### config.mk
export PLATFORM = ihp-sg13g2
export DESIGN_NAME = bit_serial_alu_ctrl
export DESIGN_NICKNAME = d
export VERILOG_FILES = /design/src/rtl/bsalu_pkg.sv /design/src/rtl/alu_bit_slice.sv /design/src/rtl/bit_serial_alu_ctrl.sv
export SDC_FILE = /design/constraint.sdc
export NUM_CORES = 1
export LEC_CHECK = 0
export ABC_AREA = 1
export BUFFER_PORTS_ARGS = -buffer_cell sg13g2_buf_2
export CAP_MARGIN = 40
export CORE_MARGIN = 20
export CORE_UTILIZATION = 40
export DETAILED_ROUTE_END_ITERATION = 7
export SLEW_MARGIN = 15
export SYNTH_ARGS = -nofsm -noshare
export SYNTH_HDL_FRONTEND = slang
export SYNTH_SLANG_ARGS = --single-unit
### constraint.sdc
create_clock -name clk -period 1.6 [get_ports clk]
set_input_delay 0.48 -clock clk [delete_from_list [all_inputs] [get_ports clk]]
set_output_delay 0.48 -clock clk [all_outputs]
set_load 0.03 [all_outputs]
### src/rtl/bsalu_pkg.sv
// bsalu_pkg: op codes and controller states shared by the bit-serial ALU
// controller and its 1-bit slice.
package bsalu_pkg;

  typedef enum logic [1:0] {OP_ADD, OP_SUB, OP_AND, OP_OR} alu_op_e;

  typedef enum logic {ST_IDLE, ST_SHIFT} state_e;

endpackage

### src/rtl/alu_bit_slice.sv
// alu_bit_slice: combinational 1-bit ALU slice. The carry flop lives in the
// controller; logic ops report cout=0 so the carry chain stays cleared.
module alu_bit_slice
  import bsalu_pkg::*;
(
  input  logic    op1_i,
  input  logic    op2_i,
  input  logic    cin_i,
  input  alu_op_e op_i,
  output logic    res_o,
  output logic    cout_o
);

  always_comb begin
    res_o  = 1'b0;
    cout_o = 1'b0;
    case (op_i)
      OP_ADD, OP_SUB: begin
        res_o  = op1_i ^ op2_i ^ cin_i;
        cout_o = (op1_i & op2_i) | (cin_i & (op1_i ^ op2_i));
      end
      OP_AND:  res_o = op1_i & op2_i;
      OP_OR:   res_o = op1_i | op2_i;
      default: res_o = 1'b0;
    endcase
  end

endmodule

### src/rtl/bit_serial_alu_ctrl.sv
// bit_serial_alu_ctrl: streams two WIDTH-bit operands LSB-first through one
// alu_bit_slice and reassembles the result plus C/Z/O/S flags.
// Optional macro BSALU_CARRY_IN_EN adds a cin port for multi-word chaining.
module bit_serial_alu_ctrl
  import bsalu_pkg::*;
#(
  parameter  int unsigned WIDTH = 8,
  localparam int unsigned CNT_W = $clog2(WIDTH + 1)
) (
  input  logic             clk,
  input  logic             rst,
  input  logic             start,
  input  logic [1:0]       op,
  input  logic [WIDTH-1:0] a,
  input  logic [WIDTH-1:0] b,
`ifdef BSALU_CARRY_IN_EN
  input  logic             cin,
`endif
  output logic             busy,
  output logic             done,
  output logic [WIDTH-1:0] result,
  output logic             c_flag,
  output logic             z_flag,
  output logic             o_flag,
  output logic             s_flag
);

  state_e             state_q;
  alu_op_e            op_q;
  logic [WIDTH-1:0]   a_sr_q;
  logic [WIDTH-1:0]   b_sr_q;
  logic [WIDTH-1:0]   res_sr_q;
  logic [CNT_W-1:0]   cnt_q;
  logic               carry_q;
  logic               cmsb_q;
  logic               zacc_q;
  logic               busy_q;
  logic               done_q;
  logic [WIDTH-1:0]   result_q;
  logic               c_q;
  logic               z_q;
  logic               o_q;
  logic               s_q;

  logic               carry_init;
  logic               bit_res;
  logic               bit_cout;
  logic [WIDTH-1:0]   res_d;
  logic               last_bit;
  logic               msb_in_bit;

  always_comb begin
`ifdef BSALU_CARRY_IN_EN
    carry_init = (op == OP_ADD || op == OP_SUB) ? cin : 1'b0;
`else
    carry_init = (op == OP_SUB);
`endif
  end

  alu_bit_slice u_slice (
    .op1_i  (a_sr_q[0]),
    .op2_i  (b_sr_q[0] ^ (op_q == OP_SUB)),
    .cin_i  (carry_q),
    .op_i   (op_q),
    .res_o  (bit_res),
    .cout_o (bit_cout)
  );

  // New bit enters at the MSB; after WIDTH shifts the word is in place.
  assign res_d      = WIDTH'({bit_res, res_sr_q} >> 1);
  assign last_bit   = (cnt_q == CNT_W'(WIDTH - 1));
  assign msb_in_bit = (cnt_q == CNT_W'(WIDTH - 2));

  always_ff @(posedge clk or posedge rst) begin
    if (rst) begin
      state_q  <= ST_IDLE;
      op_q     <= OP_ADD;
      a_sr_q   <= '0;
      b_sr_q   <= '0;
      res_sr_q <= '0;
      cnt_q    <= '0;
      carry_q  <= 1'b0;
      cmsb_q   <= 1'b0;
      zacc_q   <= 1'b0;
      busy_q   <= 1'b0;
      done_q   <= 1'b0;
      result_q <= '0;
      c_q      <= 1'b0;
      z_q      <= 1'b0;
      o_q      <= 1'b0;
      s_q      <= 1'b0;
    end else begin
      done_q <= 1'b0;
      case (state_q)
        ST_IDLE: begin
          if (start) begin
            a_sr_q  <= a;
            b_sr_q  <= b;
            op_q    <= alu_op_e'(op);
            cnt_q   <= '0;
            carry_q <= carry_init;
            cmsb_q  <= 1'b0;
            zacc_q  <= 1'b1;
            busy_q  <= 1'b1;
            state_q <= ST_SHIFT;
          end
        end
        ST_SHIFT: begin
          a_sr_q   <= a_sr_q >> 1;
          b_sr_q   <= b_sr_q >> 1;
          res_sr_q <= res_d;
          carry_q  <= bit_cout;
          zacc_q   <= zacc_q & ~bit_res;
          cnt_q    <= cnt_q + CNT_W'(1);
          if (msb_in_bit) cmsb_q <= bit_cout;
          if (last_bit) begin
            result_q <= res_d;
            c_q      <= bit_cout;
            o_q      <= cmsb_q ^ bit_cout;
            z_q      <= zacc_q & ~bit_res;
            s_q      <= bit_res;
            done_q   <= 1'b1;
            busy_q   <= 1'b0;
            state_q  <= ST_IDLE;
          end
        end
        default: state_q <= ST_IDLE;
      endcase
    end
  end

  assign busy   = busy_q;
  assign done   = done_q;
  assign result = result_q;
  assign c_flag = c_q;
  assign z_flag = z_q;
  assign o_flag = o_q;
  assign s_flag = s_q;

endmodule
== Word-level counts from Yosys, hierarchy flattened ==
Index checks and enable logic that the tools add are counted.
Storage, ports and cells
  register bits: 48
  input port bits: 21
  output and inout bits: 14
  word-level logic and storage cells: 65
Cells by class
  $add $sub $neg: 1
  equal/unequal tests: 9
  muxes and demuxes: 22
  bitwise operators: 11
  reductions and logical operators: 6
Operators with widths (number)
  $pmux 8 s2: 2
  $mux 8: 2
  $mux 1: 10
  $pmux 1 s2: 5
  $eq 4x3->1 const B: 2
  $pmux 4 s2: 1
  $reduce_and 2->1: 4
  $add 4x1->4 const B: 1
  $eq 2x1->1 const B: 2
  $eq 2x2->1 const B: 2
  $mux 4: 1
  $ne 2x1->1 const B: 2
  $xor 1x1->1: 4
  $and 1x1->1: 3
  $pmux 1 s3: 1
  $logic_not 2->1: 1
  $ne 2x2->1 const B: 1
  $not 1->1: 2
  $or 1x1->1: 2
  $reduce_or 2->1: 1

== Logic depth before layout (Yosys ltp) ==
Gate-level depths: netlist of the first run.
  word-level depth: 8
  mapped depth: 11
  mapped depth without buffers: 11

== Cells and area by module ==
A second synthesis of the first run with hierarchy kept.
Unflattened totals
  cells, all modules: 224
  area, all modules: 3719.4 µm²
Modules (own cells, without submodules)
  bit_serial_alu_ctrl: times used 1, cells an instance 210, area each 3605.1 µm², sequential area each 2253.5 µm²
  alu_bit_slice: times used 1, cells an instance 14, area each 114.3 µm², sequential area each 0.0 µm²

== Worst setup path after synthesis of the first run ==
No wires, ideal clock.
  kind: input to register
  from: input start
  to: register a_sr_q[6]
  setup time: 0.119 ns
  arrival: 0.905 ns
  required time: 1.481 ns
  slack: 0.576 ns
  stages: 5
  path buffers: 1
  path through: nand2_2 > inv_1 > buf_2 > nand2_1 > nand3_1
On the way
  word-level cells in the longest chain between the ends: 1
Ends and longest elaborated chain
  from (decl): RTL line bit_serial_alu_ctrl.sv:12  | input logic start,
  $ne 2x2->1 (no source line)
  to (signal assigned): RTL line bit_serial_alu_ctrl.sv:109  | a_sr_q <= a_sr_q >> 1;
  to (decl): RTL line bit_serial_alu_ctrl.sv:30  | logic [WIDTH-1:0] a_sr_q;
Every way passes these cells.
A chain may end at the register's enable or synchronous reset.

== Worst setup path in the final report of the first run ==
  from: register state_q
  to: register result_q[3] (netlist: result[3])
On the way
  word-level cells in the longest chain between the ends: 1
Ends and longest elaborated chain
  from (decl): RTL line bit_serial_alu_ctrl.sv:28  | state_e state_q;
  from (signal assigned): RTL line bit_serial_alu_ctrl.sv:76  | state_q <= ST_IDLE;
  from (signal assigned): RTL line bit_serial_alu_ctrl.sv:105  | state_q <= ST_SHIFT;
  from (signal assigned): RTL line bit_serial_alu_ctrl.sv:124  | state_q <= ST_IDLE;
  $reduce_and 2->1 (no source line)
  to (signal assigned): RTL line bit_serial_alu_ctrl.sv:117  | result_q <= res_d;
  to (decl): RTL line bit_serial_alu_ctrl.sv:39  | logic [WIDTH-1:0] result_q;
Every way passes these cells.

==> results.cfg, run 1 <==
[outcome]
status = finished clean

[floorplan]
core-area_um2 = 8710
die_y_um = 136
die-area_um2 = 18600
io_pins = 35
fp-row-count = 24
taps = 0
die_w_um = 136
initial_core_util_pct = 42.6

[final_layout]
drive_gt1_share_pct = 18.4
regArea_um2 = 2250
multi_input_area_um2 = 1210
syn_to_final_growth_pct = 13.8
nets = 304
nFillCells = 543
diodes = 0

[setup_path]
worst_ep_required_time_ns = 1.70
reg2reg_to = result[3]
critPathMaxFanout = 8
crit_start = state_q
r2r_start = state_q
critPathKind = flop to flop
rrSetupSlack_ns = 0.41
start_kind = flop
endpoint_kind = flop
reg2regPathDepth = 6
critPathArrivalTime_ns = 1.29
endpoint = result[3]

[routing]
routed_wl_um = 5920
postRouteAntennaNets = 0
first_pass_iters = 4
drc = 0
wl_per_cell_um = 20.9
first_iter_violations = 59
vias = 1561
vias_per_cell = 5.52

[clock_network]
postCtsHoldBufs = 0
cts_tree = built
root_buffer = buf_4
htree_levels = 3
cts.sinks = 46
clockBufferDepth = 2
numCtsBuffers = 9
clk_pin_slew_ns = 0.04
ctsResizeCount = 0
clk_latency_ns = 0.23
cts_setup_buffers = 0

[power_and_ir_drop]
switching_share_pct = 27.0
p_per_area_nw_per_um2 = 896
p_int_mw = 2.77
leakage_nw = 294
ir_drop_v = 0.00658
p_comb_share_pct = 25.7
seqPwrFrac_pct = 62.4
p_switching_mw = 1.02
pwr-share-clk_pct = 11.9

[global_route]
grt-ovfl-total = 0
grt_first_pass_wirelength_um = 9920
antenna_found_initial = 0
first_global_vias = 1693
track_usage_pct = 4.92
grt_max_degree = 9

[min_path]
hold_class = flop to flop

[place]
gp_congestion = 0.493
port_buffers = 34
hpwlAfterDp_um = 4560

[yosys]
syn_area_per_cell_um2 = 16.3
synthesis.nets = 249
postSynthCellCount = 228
synth_cell_type_count = 20
syn_area_um2 = 3710
ys_ff_latch = 46
synth_seq_area_share_pct = 60.7
ys_warn_count = 1

[sta]
fin_crit_ns = 1.19
fin_tns_setup_ns = 0
slew_headroom_pct = 90.9
period_share_pct = 74.2
rsz0062_at_grt = no
finalHoldViolCount = 0
fin_skew_ns = 0.00532
timing.hold.ws_ns = 0.289
max_freq_mhz = 843
worst_slew_pin_slew_ns = 0.228
slew_violations = 0
setup_viol = 0
drv_fanout = 0

[run]
max-cap-violations = 0
## layout by cell type, fill, tap and decap left out, drive strengths merged
master / instances
a22oi: 2
a21o: 2
nand3: 24
inv: 28
nand2: 81
o21ai: 24
dfrbpq: 46
a21oi: 6
buf: 63
nor2: 3
nor4: 1
nand2b: 2
nor2b: 1
## stage by stage
step	power, mW	cells	utilization, %	setup slack (ns)	cell area [µm²]
floorplan	3.08	228	-	0.109	3710
global placement	3.35	272	46.9	0.330	4090
detailed placement	3.38	272	46.9	0.336	4090
CTS	3.83	283	48.5	0.394	4230
global route	4.03	283	48.5	0.279	4230
finish	3.79	283	48.5	0.413	4230
## critical path: stages (launching register included)
cell,delay (ns)
dfrbpq_1,0.25
inv_1,0.09
nor4_2,0.12
nand2_1,0.18
buf_1,0.17
buf_1,0.16
o21ai_1,0.10
## cell usage after synthesis, drive strengths merged
cell type / instances / area (µm²)
a21o: 2 / 25.4
a22oi: 2 / 21.7
nor2: 3 / 21.8
inv: 26 / 149
nand2b: 2 / 18.1
nand2: 81 / 599
dfrbpq: 46 / 2250
nor4: 1 / 21.8
a21oi: 6 / 59.9
o21ai: 24 / 218
nor2b: 1 / 9.07
nand3: 24 / 218
buf: 10 / 99.8
## layer usage
layer | vias to the layer above | wire (µm) | global-route usage, %
Metal1 | 873 | - | -
Metal4 | 0 | 45 | 0
Metal3 | 12 | 2730 | 8.30
Metal2 | 676 | 3140 | 11.8
Metal5 | - | 0 | 0
## how the worst min path moves through the flow
| stage | start | to | slack (ns) | cells after the start |
|---|---|---|---|---|
| 4_1_cts | res_sr_q[4] | res_sr_q[3] | 0.29 | 2 |
| 6_report | res_sr_q[4] | res_sr_q[3] | 0.29 | 2 |
| 5_1_grt | result[1] | result[1] | 0.31 | 2 |
| 3_5_place_dp | res_sr_q[4] | res_sr_q[3] | 0.28 | 2 |
| 3_3_place_gp | res_sr_q[2] | res_sr_q[1] | 0.27 | 2 |
| 2_1_floorplan | res_sr_q[2] | res_sr_q[1] | 0.26 | 2 |
## registers in the layout, indices dropped and copies added, names as in the netlist
name and count:
a_sr_q 8, zacc_q 1, cmsb_q 1, result 8, c_flag 1, b_sr_q 8, cnt_q 4, busy 1
op_q 2, res_sr_q 7, o_flag 1, z_flag 1, state_q 1, done 1, carry_q 1
## power groups by stage
stage          clock (mW)  sequential, mW  combinational (mW)
2_1_floorplan           0            2.45               0.632
3_3_place_gp            0            2.39               0.967
3_5_place_dp            0            2.40               0.983
4_1_cts             0.465            2.37               0.994
5_1_grt             0.507            2.41                1.11
6_report            0.451            2.37               0.973
## cell families (layout without fill, tap and decap cells)
family	Yosys count	after routing	share of synthesized area, %
and+or+nand+nor	112	112	23.9
DFF	46	46	60.7
AOI/OAI and AO/OA	34	34	8.74
buffers and inverters	36	91	6.69
## layout make-up
type                    count  share of cell area (%)
clock buffers               9                    3.09
multi-input cells         146                    28.7
inverters                  26                    3.52
clock inverters             2                   0.258
repair buffers             54                    11.2
flip-flops and latches     46                    53.3
(Power assumes the default switching activity.)
==> run 2, diff against run 1 <==
- clock period: 1.6 -> 1.2 ns (I/O delays scaled with it)
==> run 2 against run 1 <==
Against the previous run:
- routed wire length increased by 0.37%
- highest routed layer unchanged
- cell count rose by 0.71%
- via count shrank 1.6%
- critical path type unchanged
- sequential cell count did not move
- sequential power up 32%
- worst setup slack worse by 0.29 ns
==> results.cfg, run 2 (same netlist as run 1, synthesis figures left out) <==
[place]
hpwlAfterDp_um = 4480
port_buffers = 34
gp_congestion = 0.494

[power_and_ir_drop]
finalPower_mw = 5.09
ir_drop_v = 0.00843
p_per_area_nw_per_um2 = 1190
leakage_nw = 294

[floorplan]
die_y_um = 136
initial_core_util_pct = 42.6
io_pins = 35
core-area_um2 = 8710
die_w_um = 136
taps = 0
die-area_um2 = 18600
fp-row-count = 24

[final_layout]
diodes = 0
nets = 306
layout_common_cells = nand2_1, dfrbpq_1, buf_2
final_common_cell = nand2_1
fin_util_pct = 49.1
syn_to_final_growth_pct = 15.1
drive_gt1_share_pct = 21.8

[setup_path]
critPathKind = flop to flop
critPathArrivalTime_ns = 1.18
start_kind = flop
reg2regPathDepth = 7
worst_ep_required_time_ns = 1.31
critPathMaxFanout = 5
endpoint_kind = flop

[sta]
setup_viol = 0
rsz0062_at_grt = no
fin_skew_ns = 0.00445
slew_headroom_pct = 92.4
finalHoldViolCount = 0
slew_violations = 0
max_freq_mhz = 933
drv_fanout = 0
period_share_pct = 89.3
fin_tns_setup_ns = 0
fin_crit_ns = 1.07
worst_slew_pin_slew_ns = 0.190

[clock_network]
clockBufferDepth = 2
cts_tree = built
clk_pin_slew_ns = 0.04
htree_levels = 3
clk_latency_ns = 0.23
cts.sinks = 46
root_buffer = buf_4
numCtsBuffers = 9

[min_path]
hold_depth = 2
hold_class = flop to flop

[outcome]
status = finished clean

[global_route]
first_global_vias = 1614
antenna_found_initial = 0
grt_max_degree = 9
grt-ovfl-total = 0
track_usage_pct = 4.81
grt_first_pass_wirelength_um = 9590

[routing]
postRouteAntennaNets = 0
first_pass_iters = 4
wl_per_cell_um = 20.9
routed_wl_um = 5950
vias = 1536
vias_per_cell = 5.39
drc = 0
first_iter_violations = 74

[run]
max-cap-violations = 0
## run 2: power by group
group	internal [mW]	switching (mW)
Sequential	2.93	0.208
Clock	0.280	0.326
Combinational	0.504	0.841
## run 2: area by class of cell
type                            count  area (µm²)
Clock buffer                        9         131
Clock inverter                      2        10.9
Fill cell                         524        4430
Inverter                           26         151
Multi-Input combinational cell    146        1220
Sequential cell                    46        2260
Timing Repair Buffer               56         506
## run 2: through the flow
stage,std cells,setup slack [ns],area (µm²),hold slack (ns)
final,285,0.128,4280,0.289
after global routing,285,0.00106,4280,0.279
after CTS,285,0.0813,4260,0.287
after detailed placement,274,0.0934,4120,0.278
after global placement,274,0.108,4120,0.272
after floorplan,228,0.230,3720,0.263
## run 2: worst paths after layout
kind | from | slack, ns | endpoint
worst max register to register | op_q[1] | 0.13 | o_flag
worst max-delay path | op_q[1] | 0.13 | o_flag
max in group asynchronous | rst | 0.50 | a_sr_q[3]
min in group asynchronous | rst | 0.38 | res_sr_q[6]
worst min register to register | result[1] | 0.29 | result[1]
worst min-delay path | result[1] | 0.29 | result[1]
## run 2: per-layer routing
| metal | GRT usage, % | routed length [µm] | vias to the layer above |
|---|---|---|---|
| Metal3 | 7.85 | 2700 | 10 |
| Metal4 | 0 | 28 | 0 |
| Metal1 | - | - | 873 |
| Metal2 | 11.9 | 3220 | 653 |
| Metal5 | 0 | 0 | - |
## run 2: worst max-delay path: stages (launching register included)
cell,delay (ns)
dfrbpq_2,0.22
inv_4,0.04
nand3_1,0.13
nand3_1,0.10
nand3_1,0.17
a21oi_2,0.14
nand2_2,0.08
o21ai_1,0.08
## run 2: what timing repair did
item,in CTS,in global routing
setup buffers,0,0
setup endpoints to repair,0,6
hold buffers,0,0
gates resized for setup,0,4
==> run 3, diff against run 2 <==
- clock period: 1.2 -> 1.3 ns (I/O delays scaled with it)
==> run 3 against run 2 <==
Against the previous run:
- critical path type unchanged
- routed wire length is 7.1% higher
- clock power is 6.1% lower
- non-clock buffer count stayed put
- largest cell class unchanged
- count of clock-buffer cells in the layout stayed put
- largest power group unchanged
- power is 7.6% lower
==> results.cfg, run 3 (same netlist as run 1, synthesis figures left out) <==
[routing]
wl_metal4_um = 122
wirelength_metal2_um = 3420
vias_per_cell = 5.56
vias = 1585
first_iter_violations = 84
wl_per_cell_um = 22.3
first_pass_iters = 4
drc = 0
wl_metal3_um = 2830
routed_wl_um = 6370
postRouteAntennaNets = 0

[floorplan]
taps = 0
fp-row-count = 24
die-area_um2 = 18600
initial_core_util_pct = 42.6
core-area_um2 = 8710
die_w_um = 136
io_pins = 35
die_y_um = 136

[final_layout]
syn_to_final_growth_pct = 14.1
diodes = 0
nFillCells = 532
final_common_cell = nand2_1
design_area_um2 = 4240
nets = 306
layout.cells.non_filler = 285
drive_gt1_share_pct = 19.3
layout_common_cells = nand2_1, dfrbpq_1, buf_2

[clock_network]
cts.sinks = 46
cts_setup_buffers = 0
cts_tree = built
clk_pin_slew_ns = 0.05
root_buffer = buf_4
clk_latency_ns = 0.23
postCtsHoldBufs = 0
numCtsBuffers = 9
ctsResizeCount = 0
clockBufferDepth = 2
htree_levels = 3

[place]
place_inst = 274
placed_area_um2 = 4100
hpwlAfterDp_um = 4950
port_buffers = 34
dpl_worst_slack_ns = 0.166
gp_congestion = 0.491

[sta]
worst_slew_pin_slew_ns = 0.211
max_freq_mhz = 867
setup_viol = 0
fin_skew_ns = 0.00605
slew_violations = 0
setup_ws_ns = 0.147
rsz0062_at_grt = no
finalHoldViolCount = 0
slew_headroom_pct = 91.6
fin_crit_ns = 1.15
fin_tns_setup_ns = 0
drv_fanout = 0
period_share_pct = 88.7

[setup_path]
worst_ep_required_time_ns = 1.40
critPathArrivalTime_ns = 1.26
start_kind = flop
critPathKind = flop to flop
reg2regPathDepth = 8
reg2reg_to = cmsb_q
rrSetupSlack_ns = 0.15
crit_start = op_q[1]
r2r_start = op_q[1]
endpoint = cmsb_q
endpoint_kind = flop
critPathMaxFanout = 5

[global_route]
antenna_found_initial = 0
grt-ovfl-total = 0
track_usage_pct = 5.17
grt_max_degree = 9
first_global_vias = 1719
grt_first_pass_wirelength_um = 10400

[power_and_ir_drop]
p_per_area_nw_per_um2 = 1110
leakage_nw = 296
ir_drop_v = 0.0134

[outcome]
status = finished clean

[min_path]
hold_class = flop to flop

[run]
max-cap-violations = 0
## run 3: cell count changes in the layout (fill, tap and decap cells not counted)
cell,delta
buf_1,+3
buf_2,-1
buf_4,-1
buf_8,-1
dfrbpq_1,+1
dfrbpq_2,-1
nand2_1,+3
nand2_2,-3
## run 3: layout make-up
class / count / area, µm² / area share [%]
Sequential cell: 46 / 2250 / 53.2
Clock buffer: 9 / 131 / 3.08
Timing Repair Buffer: 56 / 481 / 11.3
Clock inverter: 2 / 10.9 / 0.257
Inverter: 26 / 151 / 3.55
Multi-Input combinational cell: 146 / 1210 / 28.6
## run 3: through the flow
stage	total power [mW]	utilization (%)	hold slack [ns]
floorplan	3.79	-	0.263
global placement	4.13	47.0	0.266
detailed placement	4.19	47.0	0.280
CTS	4.76	48.7	0.289
global route	4.99	48.7	0.305
finish	4.70	48.7	0.289
## run 3: power breakdown
part / total (mW) / internal [mW] / switching (mW)
Combinational: 1.23 / 0.446 / 0.786
Clock: 0.569 / 0.259 / 0.310
Sequential: 2.90 / 2.70 / 0.199
## run 3: worst min path at each step
stage | slack, ns | endpoint | depth (start not counted) | start
floorplan | 0.26 | res_sr_q[1] | 2 | res_sr_q[2]
global placement | 0.27 | res_sr_q[1] | 2 | res_sr_q[2]
detailed placement | 0.28 | result[1] | 2 | result[1]
CTS | 0.29 | res_sr_q[1] | 2 | res_sr_q[2]
global route | 0.30 | result[1] | 2 | result[1]
finish | 0.29 | res_sr_q[3] | 2 | res_sr_q[4]
## run 3: per-layer routing
metal,vias to the layer above,part of all wire (%),track usage (%)
Metal1,877,-,-
Metal2,685,54,12.9
Metal3,23,44,8.34
Metal4,0,1.9,0
Metal5,-,0,0
## run 3: critical path, stage by stage, from the launching register on
cell and delay (ns):
dfrbpq_1 0.26, inv_4 0.05, nand2_1 0.03, nand2_1 0.09, nand3_1 0.12, nand3_1 0.17
a21oi_2 0.13, nand2_2 0.09, o21ai_1 0.08
